[config.mk]
export PLATFORM = asap7
export DESIGN_NAME = csa_word_sequencer
export DESIGN_NICKNAME = d
export VERILOG_FILES = /design/src/rtl/csa_word_sequencer.sv
export SDC_FILE = /design/constraint.sdc
export NUM_CORES = 1
export LEC_CHECK = 0
export BUFFER_PORTS_ARGS = -buffer_cell BUFx4_ASAP7_75t_R
export CAP_MARGIN = 20
export CORE_ASPECT_RATIO = 1.1
export CORE_MARGIN = 1.2
export CORE_UTILIZATION = 45
export CORNER = BC
export DETAILED_ROUTE_END_ITERATION = 6
export GPL_ROUTABILITY_DRIVEN = 0
export PLACE_DENSITY_LB_ADDON = 0.12
export SLEW_MARGIN = 40
export SYNTH_ARGS = -nofsm -noshare
export SYNTH_HDL_FRONTEND = slang
export SYNTH_SLANG_ARGS = --single-unit
[constraint.sdc]
# times in ps, capacitances in fF
create_clock -name clk -period 233 [get_ports clk]
set_input_delay 23.3 -clock clk [delete_from_list [all_inputs] [get_ports clk]]
set_output_delay 23.3 -clock clk [all_outputs]
set_load 1 [all_outputs]
[src/rtl/csa_word_sequencer.sv]
// Sequences a WORD_W-bit add through one shared SLICE_W-bit adder slice, LSB slice first.
// Optional CSA_SEQ_OVF_EN adds a registered two's-complement overflow output (ovf).
module csa_word_sequencer #(
  parameter int unsigned WORD_W  = 32,
  parameter int unsigned SLICE_W = 8
) (
  input  logic               clk,
  input  logic               rst,
  input  logic               in_valid,
  output logic               in_ready,
  input  logic [WORD_W-1:0]  a,
  input  logic [WORD_W-1:0]  b,
  input  logic               cin,
  output logic               out_valid,
  input  logic               out_ready,
  output logic [WORD_W-1:0]  sum,
  output logic               cout,
  output logic               busy,
  output logic [SLICE_W-1:0] add_x,
  output logic [SLICE_W-1:0] add_y,
  output logic               add_cin,
  input  logic [SLICE_W-1:0] add_sum,
  input  logic               add_cout
`ifdef CSA_SEQ_OVF_EN
  ,
  output logic               ovf
`endif
);

  localparam int unsigned NSLICE = WORD_W / SLICE_W;
  localparam int unsigned IDX_W  = (NSLICE > 1) ? $clog2(NSLICE) : 1;
  localparam logic [IDX_W-1:0] LAST_IDX = IDX_W'(NSLICE - 1);

  if (WORD_W % SLICE_W != 0) begin : g_bad_width
    $error("WORD_W must be a multiple of SLICE_W");
  end

  typedef enum logic [1:0] {StIdle, StRun, StDone} state_e;

  state_e             r_state, w_state_next;
  logic [IDX_W-1:0]   r_idx;
  logic [WORD_W-1:0]  r_a, r_b, r_sum;
  logic               r_carry, r_cout;
  logic               w_run, w_last;

  assign w_run  = (r_state == StRun);
  assign w_last = (r_idx == LAST_IDX);

  always_ff @(posedge clk or posedge rst) begin
    if (rst) r_state <= StIdle;
    else     r_state <= w_state_next;
  end

  always_comb begin
    w_state_next = r_state;
    case (r_state)
      StIdle:  if (in_valid) w_state_next = StRun;
      StRun:   if (w_last) w_state_next = StDone;
      StDone:  if (out_ready) w_state_next = StIdle;
      default: w_state_next = StIdle;
    endcase
  end

  assign in_ready  = (r_state == StIdle);
  assign out_valid = (r_state == StDone);
  assign busy      = w_run || out_valid;
  assign add_x     = w_run ? r_a[r_idx*SLICE_W +: SLICE_W] : '0;
  assign add_y     = w_run ? r_b[r_idx*SLICE_W +: SLICE_W] : '0;
  assign add_cin   = w_run ? r_carry : 1'b0;
  assign sum       = r_sum;
  assign cout      = r_cout;

`ifdef CSA_SEQ_OVF_EN
  logic r_ovf;
  logic w_msb_cin;
  // Carry into the MSB recovered from the sum bit of the final slice.
  assign w_msb_cin = r_a[WORD_W-1] ^ r_b[WORD_W-1] ^ add_sum[SLICE_W-1];
  assign ovf       = r_ovf;

  always_ff @(posedge clk or posedge rst) begin
    if (rst)                 r_ovf <= 1'b0;
    else if (w_run && w_last) r_ovf <= w_msb_cin ^ add_cout;
  end
`endif

  always_ff @(posedge clk or posedge rst) begin
    if (rst) begin
      r_idx   <= '0;
      r_a     <= '0;
      r_b     <= '0;
      r_sum   <= '0;
      r_carry <= 1'b0;
      r_cout  <= 1'b0;
    end else begin
      case (r_state)
        StIdle: begin
          if (in_valid) begin
            r_a     <= a;
            r_b     <= b;
            r_carry <= cin;
            r_idx   <= '0;
          end
        end
        StRun: begin
          r_sum[r_idx*SLICE_W +: SLICE_W] <= add_sum;
          r_carry <= add_cout;
          if (w_last) begin
            r_cout <= add_cout;
            r_idx  <= '0;
          end else begin
            r_idx <= r_idx + 1'b1;
          end
        end
        StDone: begin
          if (out_ready) r_idx <= '0;
        end
        default: r_idx <= '0;
      endcase
    end
  end

endmodule

[asap7_excerpts/config.mk]
# From asap7/config.mk (excerpt)
# A value set with ?= is a default, which the design's own settings replace.
export DONT_USE_CELLS          = *x1p*_ASAP7* *xp*_ASAP7*
export DONT_USE_CELLS          += SDF* ICG*
export MIN_ROUTING_LAYER       ?= M2
export MIN_CLK_ROUTING_LAYER   ?= M4
export MAX_ROUTING_LAYER       ?= M7
[asap7_excerpts/tech.lef]
# From asap7/lef/asap7_tech_1x_201209.lef (excerpt)
LAYER M2
  TYPE ROUTING ;
  DIRECTION HORIZONTAL ;
  WIDTH 0.018 ;
  PITCH 0.045 0.036 ;
END M2
LAYER M3
  TYPE ROUTING ;
  DIRECTION VERTICAL ;
  PITCH 0.036 ;
  WIDTH 0.018 ;
END M3
LAYER M4
  TYPE ROUTING ;
  DIRECTION HORIZONTAL ;
  PITCH 0.048 ;
  WIDTH 0.024 ;
END M4
LAYER M5
  TYPE ROUTING ;
  DIRECTION VERTICAL ;
  PITCH 0.048 ;
  WIDTH 0.024 ;
END M5
LAYER M6
  TYPE ROUTING ;
  DIRECTION HORIZONTAL ;
  PITCH 0.064 ;
  WIDTH 0.032 ;
END M6
LAYER M7
  TYPE ROUTING ;
  DIRECTION VERTICAL ;
  PITCH 0.064 ;
  WIDTH 0.032 ;
  TYPE ROUTING ;
  DIRECTION VERTICAL ;
END M7
# From asap7/lef/asap7sc7p5t_28_R_1x_220121a.lef (excerpt)
SITE asap7sc7p5t
  CLASS CORE ;
  SIZE 0.054 BY 0.270 ;
END asap7sc7p5t
[asap7_excerpts/setRC.tcl]
# From asap7/setRC.tcl (excerpt)
# kohm/um and fF/um, for estimates until the routed wires are extracted.
set_layer_rc -layer M2 -resistance 4.62311E-02 -capacitance 1.84542E-01
set_layer_rc -layer M3 -resistance 3.63251E-02 -capacitance 1.53955E-01
set_layer_rc -layer M4 -resistance 2.03083E-02 -capacitance 1.89434E-01
set_layer_rc -layer M5 -resistance 1.93005E-02 -capacitance 1.71593E-01
set_layer_rc -layer M6 -resistance 1.18619E-02 -capacitance 1.76146E-01
set_layer_rc -layer M7 -resistance 1.25311E-02 -capacitance 1.47030E-01
set_wire_rc -signal -resistance 3.23151E-02 -capacitance 1.73323E-01
set_wire_rc -clock -resistance 5.13971E-02 -capacitance 1.44549E-01
[asap7_excerpts/cells.lib]
/* An excerpt, not the whole library; the values are those that the flow read. It holds, for a
   selection of cell families, the type with the most total area after synthesis of run 1. It also
   covers part of the worst setup path after synthesis of run 1. Delay tables are given for some
   arcs of that path, cut to the rows and columns near its slews and loads. Where several tables fit
   an arc's edges, the slowest sets its delay; tables that set no delay on this path are left out.
   Further tables are examples, with their first few index points only. All files have the units and
   conditions of the first. Other cells, attributes and tables are omitted. */
/* asap7/lib/NLDM/asap7sc7p5t_AO_RVT_FF_nldm_211120.lib.gz */
library (asap7sc7p5t_AO_RVT_FF_nldm_211120) {
  delay_model : table_lookup;
  capacitive_load_unit (1,ff);
  leakage_power_unit : "1pW";
  time_unit : "1ps";
  voltage_unit : "1V";
  nom_temperature : 0;
  nom_voltage : 0.77;
  operating_conditions (PVT_0P77V_0C) {
    process : 1;
    temperature : 0;
    voltage : 0.77;
  }
  lu_table_template (delay_template_7x7_x1) {
    variable_1 : input_net_transition;
    variable_2 : total_output_net_capacitance;
  }
  cell (AO33x2_ASAP7_75t_R) {
    area : 0.1458;
    leakage_power () {
      value : 117.61;
    }
    pin (Y) {
      direction : output;
      function : "(A1 * A2 * A3) + (B1 * B2 * B3)";
      timing () {
        related_pin : "A1";
        timing_sense : positive_unate;
        timing_type : combinational;
        when : "(A2 * A3 * B1 * B2 * !B3)";
        cell_fall (delay_template_7x7_x1) {
          index_1 ("5, 10, 20");
          index_2 ("1.44, 2.88");
          values ( \
            "27.8764, 30.8352", \
            "29.0172, 31.9749", \
            "31.1675, 34.1247" \
          );
        }
      }
    }
    pin (A1) {
      direction : input;
      capacitance : 0.545852;
    }
    pin (A2) {
      direction : input;
      capacitance : 0.48147;
    }
    pin (A3) {
      direction : input;
      capacitance : 0.514887;
    }
    pin (B1) {
      direction : input;
      capacitance : 0.579361;
    }
    pin (B2) {
      direction : input;
      capacitance : 0.521092;
    }
    pin (B3) {
      direction : input;
      capacitance : 0.542474;
    }
  }
}
/* asap7/lib/NLDM/asap7sc7p5t_INVBUF_RVT_FF_nldm_220122.lib.gz */
library (asap7sc7p5t_INVBUF_RVT_FF_nldm_211120) {
  lu_table_template (delay_template_7x7_x1) {
    variable_1 : input_net_transition;
    variable_2 : total_output_net_capacitance;
  }
  cell (BUFx3_ASAP7_75t_R) {
    area : 0.08748;
    pin (Y) {
      direction : output;
      function : "A";
      timing () {
        related_pin : "A";
        timing_sense : positive_unate;
        timing_type : combinational;
        cell_fall (delay_template_7x7_x1) {
          index_1 ("10, 20, 40");
          index_2 ("2.88, 5.76, 11.52, 23.04");
          values ( \
            "15.4008, 18.1104, 22.91, 31.9999", \
            "18.4813, 21.196, 26.0084, 35.091", \
            "23.1935, 26.0286, 30.9357, 40.0614" \
          );
        }
      }
    }
    pin (A) {
      direction : input;
      capacitance : 0.693513;
    }
  }
}
/* asap7/lib/NLDM/asap7sc7p5t_OA_RVT_FF_nldm_211120.lib.gz */
library (asap7sc7p5t_OA_RVT_FF_nldm_211120) {
  cell (OA21x2_ASAP7_75t_R) {
    area : 0.10206;
    leakage_power () {
      value : 118.393;
    }
    pin (Y) {
      direction : output;
      function : "(A1 * B) + (A2 * B)";
    }
    pin (A1) {
      direction : input;
      capacitance : 0.618357;
    }
    pin (A2) {
      direction : input;
      capacitance : 0.64849;
    }
    pin (B) {
      direction : input;
      capacitance : 0.636321;
    }
  }
}
/* asap7/lib/NLDM/asap7sc7p5t_SIMPLE_RVT_FF_nldm_211120.lib.gz */
library (asap7sc7p5t_SIMPLE_RVT_FF_nldm_250407) {
  lu_table_template (delay_template_7x7) {
    variable_1 : input_net_transition;
    variable_2 : total_output_net_capacitance;
  }
  power_lut_template (power_template_7x7) {
    variable_1 : input_transition_time;
    variable_2 : total_output_net_capacitance;
  }
  cell (NAND2x1_ASAP7_75t_R) {
    area : 0.08748;
    cell_leakage_power : 73.0228;
    leakage_power () {
      value : 73.0228;
    }
    pin (Y) {
      direction : output;
      function : "(!A) + (!B)";
      internal_power () {
        related_pin : "B";
        rise_power (power_template_7x7) {
          index_1 ("5, 10, 20");
          index_2 ("0.72, 1.44");
          values ( \
            "0.258992, 0.283162", \
            "0.236216, 0.257186", \
            "0.228164, 0.240709" \
          );
        }
      }
    }
    pin (A) {
      direction : input;
      capacitance : 1.07898;
    }
    pin (B) {
      direction : input;
      capacitance : 1.08055;
    }
  }
  cell (NAND2x2_ASAP7_75t_R) {
    area : 0.1458;
    pin (Y) {
      direction : output;
      function : "(!A) + (!B)";
      timing () {
        related_pin : "B";
        timing_sense : negative_unate;
        timing_type : combinational;
        cell_rise (delay_template_7x7) {
          index_1 ("5, 10, 20");
          index_2 ("1.44, 2.88, 5.76");
          values ( \
            "6.34255, 8.44249, 12.4331", \
            "7.92297, 10.0419, 14.0515", \
            "10.1703, 12.9648, 17.418" \
          );
        }
      }
    }
    pin (A) {
      direction : input;
      capacitance : 2.09909;
    }
    pin (B) {
      direction : input;
      capacitance : 2.22176;
    }
  }
  cell (NOR2x2_ASAP7_75t_R) {
    area : 0.1458;
    pin (Y) {
      direction : output;
      function : "(!A * !B)";
      timing () {
        related_pin : "B";
        timing_sense : negative_unate;
        timing_type : combinational;
        cell_fall (delay_template_7x7) {
          index_1 ("10, 20");
          index_2 ("2.88, 5.76");
          values ( \
            "9.18673, 12.7118", \
            "11.553, 15.7468" \
          );
        }
      }
    }
    pin (A) {
      direction : input;
      capacitance : 2.10831;
    }
    pin (B) {
      direction : input;
      capacitance : 2.22658;
    }
  }
}
/* asap7/lib/NLDM/asap7sc7p5t_SEQ_RVT_FF_nldm_220123.lib */
library (asap7sc7p5t_SEQ_RVT_FF_nldm_220123) {
  lu_table_template (delay_template_7x7) {
    variable_1 : input_net_transition;
    variable_2 : total_output_net_capacitance;
  }
  power_lut_template (passive_power_template_7x1) {
    variable_1 : input_transition_time;
  }
  cell (DFFASRHQNx1_ASAP7_75t_R) {
    area : 0.37908;
    leakage_power () {
      value : 190.671;
    }
    pin (QN) {
      direction : output;
      function : "IQN";
      timing () {
        related_pin : "CLK";
        timing_sense : non_unate;
        timing_type : rising_edge;
        cell_fall (delay_template_7x7) {
          index_1 ("5, 10, 20");
          index_2 ("1.44, 2.88, 5.76");
          values ( \
            "40.4407, 46.7566, 56.3899", \
            "41.9779, 48.2945, 57.9249", \
            "44.7739, 51.0991, 60.73" \
          );
        }
      }
    }
    pin (CLK) {
      direction : input;
      capacitance : 0.503152;
      internal_power () {
        when : "(!D * !RESETN * !SETN * !QN)";
        rise_power (passive_power_template_7x1) {
          index_1 ("5, 10");
          values ( \
            "0.3345, 0.32966" \
          );
        }
      }
    }
    pin (D) {
      direction : input;
      capacitance : 0.623429;
    }
    pin (RESETN) {
      direction : input;
      capacitance : 0.802909;
    }
    pin (SETN) {
      direction : input;
      capacitance : 1.16446;
    }
    ff (IQN,IQNN) {
      clear : "!SETN";
      clocked_on : "CLK";
      next_state : "!D";
      preset : "!RESETN";
    }
  }
}
## The excerpt's cells in the synthesized netlist of run 1

Instances and area:

| library cell | count | total area (um^2) |
|---|---|---|
| DFFASRHQNx1 | 102 | 38.666 |
| NAND2x1 | 139 | 12.160 |
| OA21x2 | 75 | 7.654 |
| AO33x2 | 16 | 2.333 |
| BUFx3 | 15 | 1.312 |
| NAND2x2 | 1 | 0.146 |
| NOR2x2 | 1 | 0.146 |
| other types (25) | 129 | 10.191 |
| all cells | 478 | 72.608 |

## Cell delays on the worst setup path before layout of run 1

OpenSTA, ideal clock, no wires.

| launch | value |
|---|---|
| kind | register to output |
| clock arrival at the launching flip-flop | 0.0 ps |

Arc by arc:

| library cell | pins | edges | slew at the input (ps) | fanout | output load (fF) | arc delay (ps) |
|---|---|---|---|---|---|---|
| DFFASRHQNx1 | CLK->QN | rise->fall | 0.0 | 4 | 4.36 | 50.2 |
| BUFx3 | A->Y | fall->fall | 33.9 | 10 | 8.83 | 27.1 |
| NAND2x2 | B->Y | fall->rise | 18.3 | 2 | 2.86 | 12.4 |
| NOR2x2 | B->Y | rise->fall | 15.2 | 7 | 3.97 | 11.9 |
| BUFx3 | A->Y | fall->fall | 15.2 | 10 | 5.46 | 19.4 |
| AO33x2 | A1->Y | fall->fall | 12.4 | 1 | 1.00 | 28.6 |

| at the end point | value |
|---|---|
| data arrival time | 149.7 ps |
| required time | 209.7 ps |
| setup slack | 60.0 ps |

==> flow_metrics.env, run 1 <==
export IMPL_setup_viol=0
export IMPL_drtAntennaViolNets=0
export IMPL_drt_vias_per_instance=6.13
export IMPL_fin_worst_skew_ps=2.98
export IMPL_min_period_over_period_pct=96.4
export IMPL_power_leakage_nw=53.3
export IMPL_min_path_type="in2async"
export IMPL_rsz0062_at_grt="false"
export IMPL_overflow=0
export IMPL_coreArea_sq_um=156
export IMPL_cp_max_fo=40
export IMPL_yosysMostFrequentCell="NAND2x1"
export IMPL_cp_slowest_cell="DFFASRHQNx1"
export IMPL_synth_area_leader_cell="DFFASRHQNx1"
export IMPL_dieArea_sq_um=228
export IMPL_grt_pass1_wl_mm=2.58
export IMPL_status="finished, final reports clean"
export IMPL_clock_root_buffer="BUFx4"
export IMPL_insertedDiodeCount=0
export IMPL_slew_violations=0
export IMPL_synth_warnings=1
export IMPL_synthXorXnorAreaFrac_pct=0.221
export IMPL_ioPinCount=131
export IMPL_grt_pass1_vias=5285
export IMPL_synth_adder_area_share_pct=0
export IMPL_slowest_delay_ps=53
export IMPL_grt_max_degree=69
export IMPL_startpoint_type="flip-flop"
export IMPL_min_period_ps=225
export IMPL_fin_nets=879
export IMPL_initial_utilization_pct=46.5
export IMPL_cp_depth=4
export IMPL_yosysSeqAreaShare_pct=53.3
export IMPL_cts_sinks=102
export IMPL_timing_fmax_mhz=4450
export IMPL_synth_ff_type="DFFASRHQNx1"
export IMPL_drive_above_1_share_pct=47.5
export IMPL_syn_area_sq_um=72.6
export IMPL_h_tree_depth=3
export IMPL_chipWidth_microns=14.5
export IMPL_cp_data_arrival_time_ps=201
export IMPL_synthArstFlopShare_pct=100
export IMPL_cp_end_kind="primary output"
export IMPL_cts_tree="built"
export IMPL_ys_types=32
export IMPL_post_drt_wl_per_cell_microns=1.81
export IMPL_area_growth_pct=39.8
export IMPL_cts_buffer_depth=2
export IMPL_crit_type="reg2out"
export IMPL_relSlewSlack_pct=36.5
export IMPL_required_ps=210
export IMPL_r2r_start="r_state[0]"
export IMPL_tightestPinTransition_ps=203
export IMPL_dpl_hpwl_mm=1.15
export IMPL_ir_drop_uv=8320
export IMPL_port_buffers=130
export IMPL_cp_endpoint="add_x[0]"
export IMPL_die_height_microns=15.7
export IMPL_insertion_delay_ps=49
export IMPL_critPathLaunch="r_idx[0]"
export IMPL_synth_area_leaders="DFFASRHQNx1 53%, NAND2x1 17%, OA21x2 11%"
export IMPL_num_vias=5526
export IMPL_drc=0
export IMPL_regToRegSetupSlack_ps=35
export IMPL_yosys_area_share_simple_pct=22.6
export IMPL_clkTransAtPathRegs_ps=21
export IMPL_reg2reg_depth=6
export IMPL_r2r_end="sum[22]"
export IMPL_crit_chain="BUFx10 > NAND2x1 > AO33x2 > BUFx4"
export IMPL_instances_no_fill=902
export IMPL_synth_comb_area_leader="simple AND/OR/NAND/NOR gates"
export IMPL_final_setup_tns_ps=0
export IMPL_crit_buf_inv=2
export IMPL_syn_avg_cell_area_sq_um=0.152
export IMPL_drt_initial_drc_count=139
export IMPL_totalWireLength_mm=1.64
export IMPL_hold_viol=0
export IMPL_cp_top_family="flip-flops"
export IMPL_pwr_density_cell_mw_per_mm2=38100
export IMPL_grt_total_usage_pct=8.81
export IMPL_place_inst=787
export IMPL_first_pass_iters=4
export IMPL_synth_top_cell_area_share_pct=53.3
export IMPL_synthCells=478
export IMPL_cts_buffers=9
export IMPL_synth_compound_area_share_pct=17.4
export IMPL_synthTopCellsByCount="139 x NAND2x1, 102 x DFFASRHQNx1, 75 x OA21x2"
export IMPL_ys_ff_latch=102
export IMPL_cap_violations=0
export IMPL_rows=48
## logic make-up (layout without fill, tap and decap cells)
group | Yosys count | after routing
simple gates | 184 | 186
other cells | 1 | 102
flops | 102 | 102
compound gates | 119 | 119
xor+xnor | 1 | 1
buf+inv | 71 | 296
## metrics by stage
step | util (%) | total power, mW | hold slack [ps] | worst slack [ps] | cell area (sq um)
2_1_floorplan | - | 2.82 | 26.2 | 22.3 | 77.0
4_1_cts | 64.0 | 3.84 | 0.869 | 1.33 | 99.8
3_5_place_dp | 58.8 | 3.35 | 45.1 | 37.9 | 91.7
3_3_place_gp | 58.8 | 3.34 | 45.1 | 39.0 | 91.7
6_report | 65.1 | 3.87 | 0.172 | 8.32 | 102
5_1_grt | 65.1 | 4.00 | 0.0167 | 3.08 | 102
## final cells by class
type | instances | area (sq um)
Timing Repair Buffer | 240 | 22.0
Sequential cell | 102 | 38.7
Fill cell | 830 | 54.5
Multi-Input combinational cell | 306 | 29.6
Inverter | 40 | 1.85
Tie cell | 102 | 4.46
Clock buffer | 15 | 2.04
Tap cell | 96 | 2.80
Clock inverter | 1 | 0.0729
## routing by layer
| metal | track usage, % | vias up | part of all wire, % | wire length [microns] |
|---|---|---|---|---|
| M7 | 0 | - | 0 | 0 |
| M6 | 0 | 0 | 0 | 0 |
| M5 | 3.61 | 0 | 5.0 | 81 |
| M4 | 2.69 | 73 | 9.2 | 151 |
| M3 | 17.3 | 324 | 48 | 788 |
| M2 | 19.7 | 3030 | 38 | 615 |
| M1 | - | 2099 | - | - |
## sequential cells by signal, summed over array words and instances, names as in the netlist
| register | count |
|---|---|
| sum | 32 |
| r_b | 32 |
| r_idx | 2 |
| r_a | 32 |
| r_state | 2 |
| cout | 1 |
| r_carry | 1 |
## worst register-to-register path: stages, from the launching register on
cell	delay, ps
DFFASRHQNx1	57
BUFx3	22
BUFx3	19
OR4x1	29
BUFx3	25
NAND2x1	18
OA21x2	17
## placed cells by master, fill, tap and decap left out, types with 2 or more instances in the layout
cell         instances
OR3x1                2
AO33x2              16
BUFx3               16
BUFx4              139
OR2x2                3
BUFx8                2
NOR2x2               2
NAND2x1            138
INVx3                3
AO21x1              25
AND2x2              16
AND3x1               5
BUFx12               3
DFFASRHQNx1        102
TIEHIx1            102
INVx2                3
NOR2x1               9
INVx1               35
NAND2x2              2
BUFx6f               5
OA21x2              75
BUFx2               89
## power by group
| part | switching (mW) | internal, mW | total, mW |
|---|---|---|---|
| Combinational | 0.852 | 1.19 | 2.04 |
| Sequential | 0.252 | 1.14 | 1.39 |
| Clock | 0.215 | 0.225 | 0.440 |
| Total | 1.32 | 2.55 | 3.87 |
## worst min-delay path by stage
| stage | end | startpoint | cells past startpoint | slack, ps |
|---|---|---|---|---|
| floorplan | sum[0] | add_sum[0] | 1 | 26 |
| global placement | r_b[1] | b[1] | 2 | 45 |
| detailed placement | r_a[7] | a[7] | 2 | 45 |
| CTS | r_a[7] | a[7] | 3 | 0.9 |
| global route | r_b[9] | b[9] | 3 | 0.02 |
| finish | r_b[19] | rst | 4 | 0.2 |
## timing repair
action	4_1_cts	5_1_grt
pin swaps	0	1
hold buffers	74	14
setup endpoints to repair	16	16
setup buffers	5	4
endpoints found under the hold margin	84	14
gates cloned	0	2
gates resized for setup	2	4
No activity file was read; power rests on OpenSTA's default activity.
==> inputs of run 2 (changes only) <==
Settings changed: HOLD_SLACK_MARGIN from default to 3.0, REMOVE_ABC_BUFFERS from default to 1.
==> flow_metrics.env, run 2 (synthesis gave the netlist of run 1 again) <==
export IMPL_ir_drop_uv=9470
export IMPL_insertion_delay_ps=48
export IMPL_slew_violations=0
export IMPL_clock_root_buffer="BUFx4"
export IMPL_die_height_microns=15.7
export IMPL_cts_sinks=102
export IMPL_cp_top_family="flip-flops"
export IMPL_cts_buffer_depth=2
export IMPL_port_buffers=130
export IMPL_cp_end_kind="primary output"
export IMPL_crit_buf_inv=2
export IMPL_crit_type="reg2out"
export IMPL_cp_slowest_cell="DFFASRHQNx1"
export IMPL_cp_data_arrival_time_ps=203
export IMPL_relSlewSlack_pct=72.1
export IMPL_postLayoutCoreUtil_pct=67.6
export IMPL_finalWorstSetupSlack_ps=6.55
export IMPL_dieArea_sq_um=228
export IMPL_totalWireLength_mm=1.63
export IMPL_drt_vias_per_instance=6.02
export IMPL_min_period_ps=226
export IMPL_coreArea_sq_um=156
export IMPL_drtAntennaViolNets=0
export IMPL_fin_nets=934
export IMPL_clkTransAtPathRegs_ps=20
export IMPL_cts_tree="built"
export IMPL_r2r_end="sum[25]"
export IMPL_chipWidth_microns=14.5
export IMPL_tightestPinTransition_ps=89.4
export IMPL_drt_initial_drc_count=176
export IMPL_insertedDiodeCount=0
export IMPL_grt_pass1_vias=5654
export IMPL_startpoint_type="flip-flop"
export IMPL_area_growth_pct=45.2
export IMPL_wl_m2_microns=604
export IMPL_dr_wl_m4_microns=146
export IMPL_regToRegSetupSlack_ps=36
export IMPL_nFillCells=788
export IMPL_dpl_hpwl_mm=1.09
export IMPL_overflow=0
export IMPL_drive_above_1_share_pct=50.6
export IMPL_slowest_delay_ps=48
export IMPL_cap_violations=0
export IMPL_min_path_type="in2reg"
export IMPL_postPlaceCellArea_sq_um=92.1
export IMPL_drc=0
export IMPL_first_pass_iters=4
export IMPL_min_period_over_period_pct=97.2
export IMPL_timing_fmax_mhz=4420
export IMPL_crit_chain="BUFx6f > NAND2x2 > NOR2x2 > AO33x2 > BUFx4"
export IMPL_ioPinCount=131
export IMPL_min_to="r_a[29]"
export IMPL_pre_cts_ws_ps=33.4
export IMPL_grt_max_degree=45
export IMPL_cp_max_fo=9
export IMPL_power_mw=3.86
export IMPL_fin_worst_skew_ps=2.84
export IMPL_holdPathStages=3
export IMPL_power_leakage_nw=55.8
export IMPL_initial_utilization_pct=46.5
export IMPL_final_cell_mix="142 x BUFx2, 138 x NAND2x1, 131 x BUFx4"
export IMPL_final_cell_area_sq_um=105
export IMPL_h_tree_depth=3
export IMPL_rows=48
export IMPL_reg2reg_depth=5
export IMPL_hp_start="a[29]"
export IMPL_top_layer="M5"
export IMPL_hold_viol=0
export IMPL_cts_buffers=9
export IMPL_final_common_cell="BUFx2"
export IMPL_required_ps=210
export IMPL_num_vias=5753
export IMPL_grt_pass1_wl_mm=2.67
export IMPL_wl_m3_microns=802
export IMPL_r2r_start="r_idx[0]"
export IMPL_status="finished, final reports clean"
export IMPL_grt_total_usage_pct=8.99
export IMPL_setup_viol=0
export IMPL_post_drt_wl_per_cell_microns=1.71
export IMPL_pwr_density_cell_mw_per_mm2=36600
==> run 2: cell count changes in the layout (fill, tap and decap cells not counted), moves of 2 or more <==
cell and delta:
BUFx2 +53, BUFx4 -8, BUFx4f +8, BUFx6f +4, BUFx3 -2
==> run 2: layer usage <==
metal,vias up,global-route usage [%]
M7,-,0
M6,0,0
M5,0,3.61
M4,71,2.24
M3,349,18.1
M2,3128,20.0
M1,2205,-
==> run 2: final cells by class <==
type / instances / area [sq um] / area share, %
Multi-Input combinational cell: 305 / 29.5 / 28.0
Clock buffer: 12 / 1.56 / 1.48
Timing Repair Buffer: 296 / 26.4 / 25.1
Tie cell: 102 / 4.46 / 4.23
Inverter: 40 / 1.84 / 1.74
Clock inverter: 2 / 0.175 / 0.166
Tap cell: 96 / 2.80 / 2.65
Sequential cell: 102 / 38.7 / 36.7
==> run 2: where the power goes <==
part	leakage [nW]	total, mW	internal (mW)	switching [mW]
logic	42.1	2.09	1.21	0.878
clock network	1.42	0.388	0.176	0.212
registers	12.3	1.38	1.14	0.243
total	55.8	3.86	2.53	1.33
==> run 2: what timing repair did <==
action                                  CTS  global route
cloned                                    1             0
endpoints found under the setup margin   16            16
gates resized for setup                   3            11
hold buffers                            134             8
pin swaps                                 0             1
setup buffers                             6             3
hold endpoints to repair                105             8
==> run 2: how the worst max path moves through the flow <==
stage,slack (ps),start,to,cells past startpoint
floorplan,-236,r_state[1],r_a[0],3
global placement,37,r_idx[1],add_y[6],4
detailed placement,33,r_idx[1],add_y[6],4
CTS,0.3,r_state[1],add_x[3],5
global route,-0.3,r_state[1],add_y[6],5
finish,7,r_state[1],add_y[7],5
==> run 2: through the flow <==
stage / TNS (ps) / hold slack [ps] / std cells
2_1_floorplan: -18455 / 26.2 / 548
3_3_place_gp: 0 / 44.3 / 789
3_5_place_dp: 0 / 44.2 / 789
4_1_cts: 0 / 3.11 / 944
5_1_grt: -0.533 / 2.65 / 955
6_report: 0 / 5.51 / 955
==> run 2: worst min-delay path, delay by kind of cell <==
family | cells | cell delay, ps
AO/OA/AOI/OAI | 1 | 16
buffers and inverters | 2 | 28
==> inputs of run 3 (changes only) <==
==> constraint.sdc (replaced) <==
# times in ps, capacitances in fF
create_clock -name clk -period 233 [get_ports clk]
set_input_delay 46.6 -clock clk [delete_from_list [all_inputs] [get_ports clk]]
set_output_delay 46.6 -clock clk [all_outputs]
set_load 1 [all_outputs]
==> flow_metrics.env, run 3 (synthesis gave the netlist of run 1 again) <==
export IMPL_drt_vias_per_instance=6.34
export IMPL_use_m3_pct=16.1
export IMPL_cts_buffers=9
export IMPL_cts_buffer_depth=2
export IMPL_required_ps=186
export IMPL_ir_drop_uv=9360
export IMPL_overflow=0
export IMPL_tightestPinTransition_ps=84.8
export IMPL_cts_sinks=102
export IMPL_port_buffers=130
export IMPL_grt_total_usage_pct=8.49
export IMPL_power_mw=3.85
export IMPL_drc=0
export IMPL_status="finished with violations"
export IMPL_pre_cts_ws_ps=23.6
export IMPL_wl_m3_microns=705
export IMPL_cp_data_arrival_time_ps=201
export IMPL_crit_buf_inv=2
export IMPL_cp_end_kind="primary output"
export IMPL_insertion_delay_ps=48
export IMPL_slew_violations=0
export IMPL_totalWireLength_mm=1.54
export IMPL_power_leakage_nw=50.1
export IMPL_min_period_ps=247
export IMPL_insertedDiodeCount=0
export IMPL_cp_top_family="flip-flops"
export IMPL_die_height_microns=15.7
export IMPL_slowest_delay_ps=49
export IMPL_timing_fmax_mhz=4040
export IMPL_violations="negative setup slack"
export IMPL_drt_initial_drc_count=103
export IMPL_grt_pass1_wl_mm=2.49
export IMPL_relSlewSlack_pct=73.5
export IMPL_clkTransAtPathRegs_ps=21
export IMPL_area_growth_pct=31.4
export IMPL_drive_above_1_share_pct=40.8
export IMPL_setup_viol=16
export IMPL_grt_pass1_vias=5032
export IMPL_crit_type="reg2out"
export IMPL_clock_root_buffer="BUFx4"
export IMPL_cts_hold_buffers=0
export IMPL_drtAntennaViolNets=0
export IMPL_coreArea_sq_um=156
export IMPL_pwr_density_cell_mw_per_mm2=40300
export IMPL_ioPinCount=131
export IMPL_dr_wl_m4_microns=172
export IMPL_rsz0062_at_grt="true"
export IMPL_min_path_type="in2async"
export IMPL_fin_worst_skew_ps=2.95
export IMPL_hold_viol=0
export IMPL_num_vias=5147
export IMPL_wl_m2_microns=579
export IMPL_cp_slowest_cell="DFFASRHQNx1"
export IMPL_startpoint_type="flip-flop"
export IMPL_initial_utilization_pct=46.5
export IMPL_grt_max_degree=41
export IMPL_postLayoutCoreUtil_pct=61.1
export IMPL_rows=48
export IMPL_dpl_hpwl_mm=1.09
export IMPL_fin_nets=791
export IMPL_chipWidth_microns=14.5
export IMPL_first_pass_iters=2
export IMPL_busiest_layer="M2"
export IMPL_m4_usage_pct=3.16
export IMPL_final_cell_mix="138 x NAND2x1, 123 x BUFx4, 102 x DFFASRHQNx1, 102 x TIEHIx1, 75 x OA21x2"
export IMPL_h_tree_depth=3
export IMPL_min_period_over_period_pct=106
export IMPL_use_m2_pct=19.1
export IMPL_final_common_cell="NAND2x1"
export IMPL_cp_max_fo=8
export IMPL_cts_tree="built"
export IMPL_dieArea_sq_um=228
export IMPL_finalWorstSetupSlack_ps=-14.2
export IMPL_crit_chain="BUFx3 > NAND2x2 > NOR2x2 > AO33x2 > BUFx6f"
export IMPL_cap_violations=0
export IMPL_post_drt_wl_per_cell_microns=1.90
==> run 3: timing repair <==
| item | CTS | global route |
|---|---|---|
| resized for setup | 36 | 3 |
| setup buffers | 4 | 1 |
| setup endpoints to repair | 16 | 18 |
| cloned | 2 | 0 |
| pin swaps | 17 | 17 |
==> run 3: cell type report <==
class | count | area (sq um)
sequential | 102 | 38.7
tie | 102 | 4.46
tap | 96 | 2.80
fill | 846 | 60.7
multi-input combinational | 306 | 29.6
clock buffer | 13 | 1.41
inverter | 40 | 1.84
timing repair buffer | 152 | 16.5
clock inverter | 1 | 0.0729
==> run 3: stage by stage <==
| stage | TNS (ps) | cell area [sq um] | instances | hold slack, ps |
|---|---|---|---|---|
| 2_1_floorplan | -18934 | 74.1 | 548 | 46.9 |
| 3_3_place_gp | 0 | 92.4 | 792 | 47.7 |
| 3_5_place_dp | 0 | 92.4 | 792 | 47.9 |
| 4_1_cts | -240 | 95.4 | 812 | 13.0 |
| 5_1_grt | -328 | 95.4 | 812 | 11.3 |
| 6_report | -200 | 95.4 | 812 | 14.3 |
==> run 3: power by group <==
| group | switching (mW) | internal (mW) |
|---|---|---|
| clock network | 0.202 | 0.144 |
| registers | 0.241 | 1.14 |
| logic | 0.882 | 1.24 |
==> run 3: layer usage <==
| layer | vias to the layer above | part of all wire [%] |
|---|---|---|
| M7 | - | 0 |
| M3 | 320 | 46 |
| M2 | 2840 | 38 |
| M1 | 1921 | - |
| M5 | 0 | 5.3 |
| M4 | 66 | 11 |
| M6 | 0 | 0 |
==> run 3: worst register-to-register path: cells and delay by family, from the launching register on <==
kind	cells	stage delay [ps]
AO/OA/AOI/OAI	1	27
buffers and inverters	2	61
flip-flops	1	54
AND/OR/NAND/NOR	2	52
==> run 3: final timing paths <==
| path | start | end | slack (ps) | depth (start not counted) |
|---|---|---|---|---|
| hold / removal | rst | r_a[22] | 14 | 2 |
| setup / recovery | r_idx[1] | add_y[1] | -14 | 5 |
| min in group clk | a[24] | r_a[24] | 15 | 2 |
| max in group asynchronous | rst | r_b[3] | 149 | 3 |
| setup reg to reg | r_state[1] | r_a[10] | 27 | 5 |
| hold reg to reg | sum[30] | sum[30] | 48 | 2 |
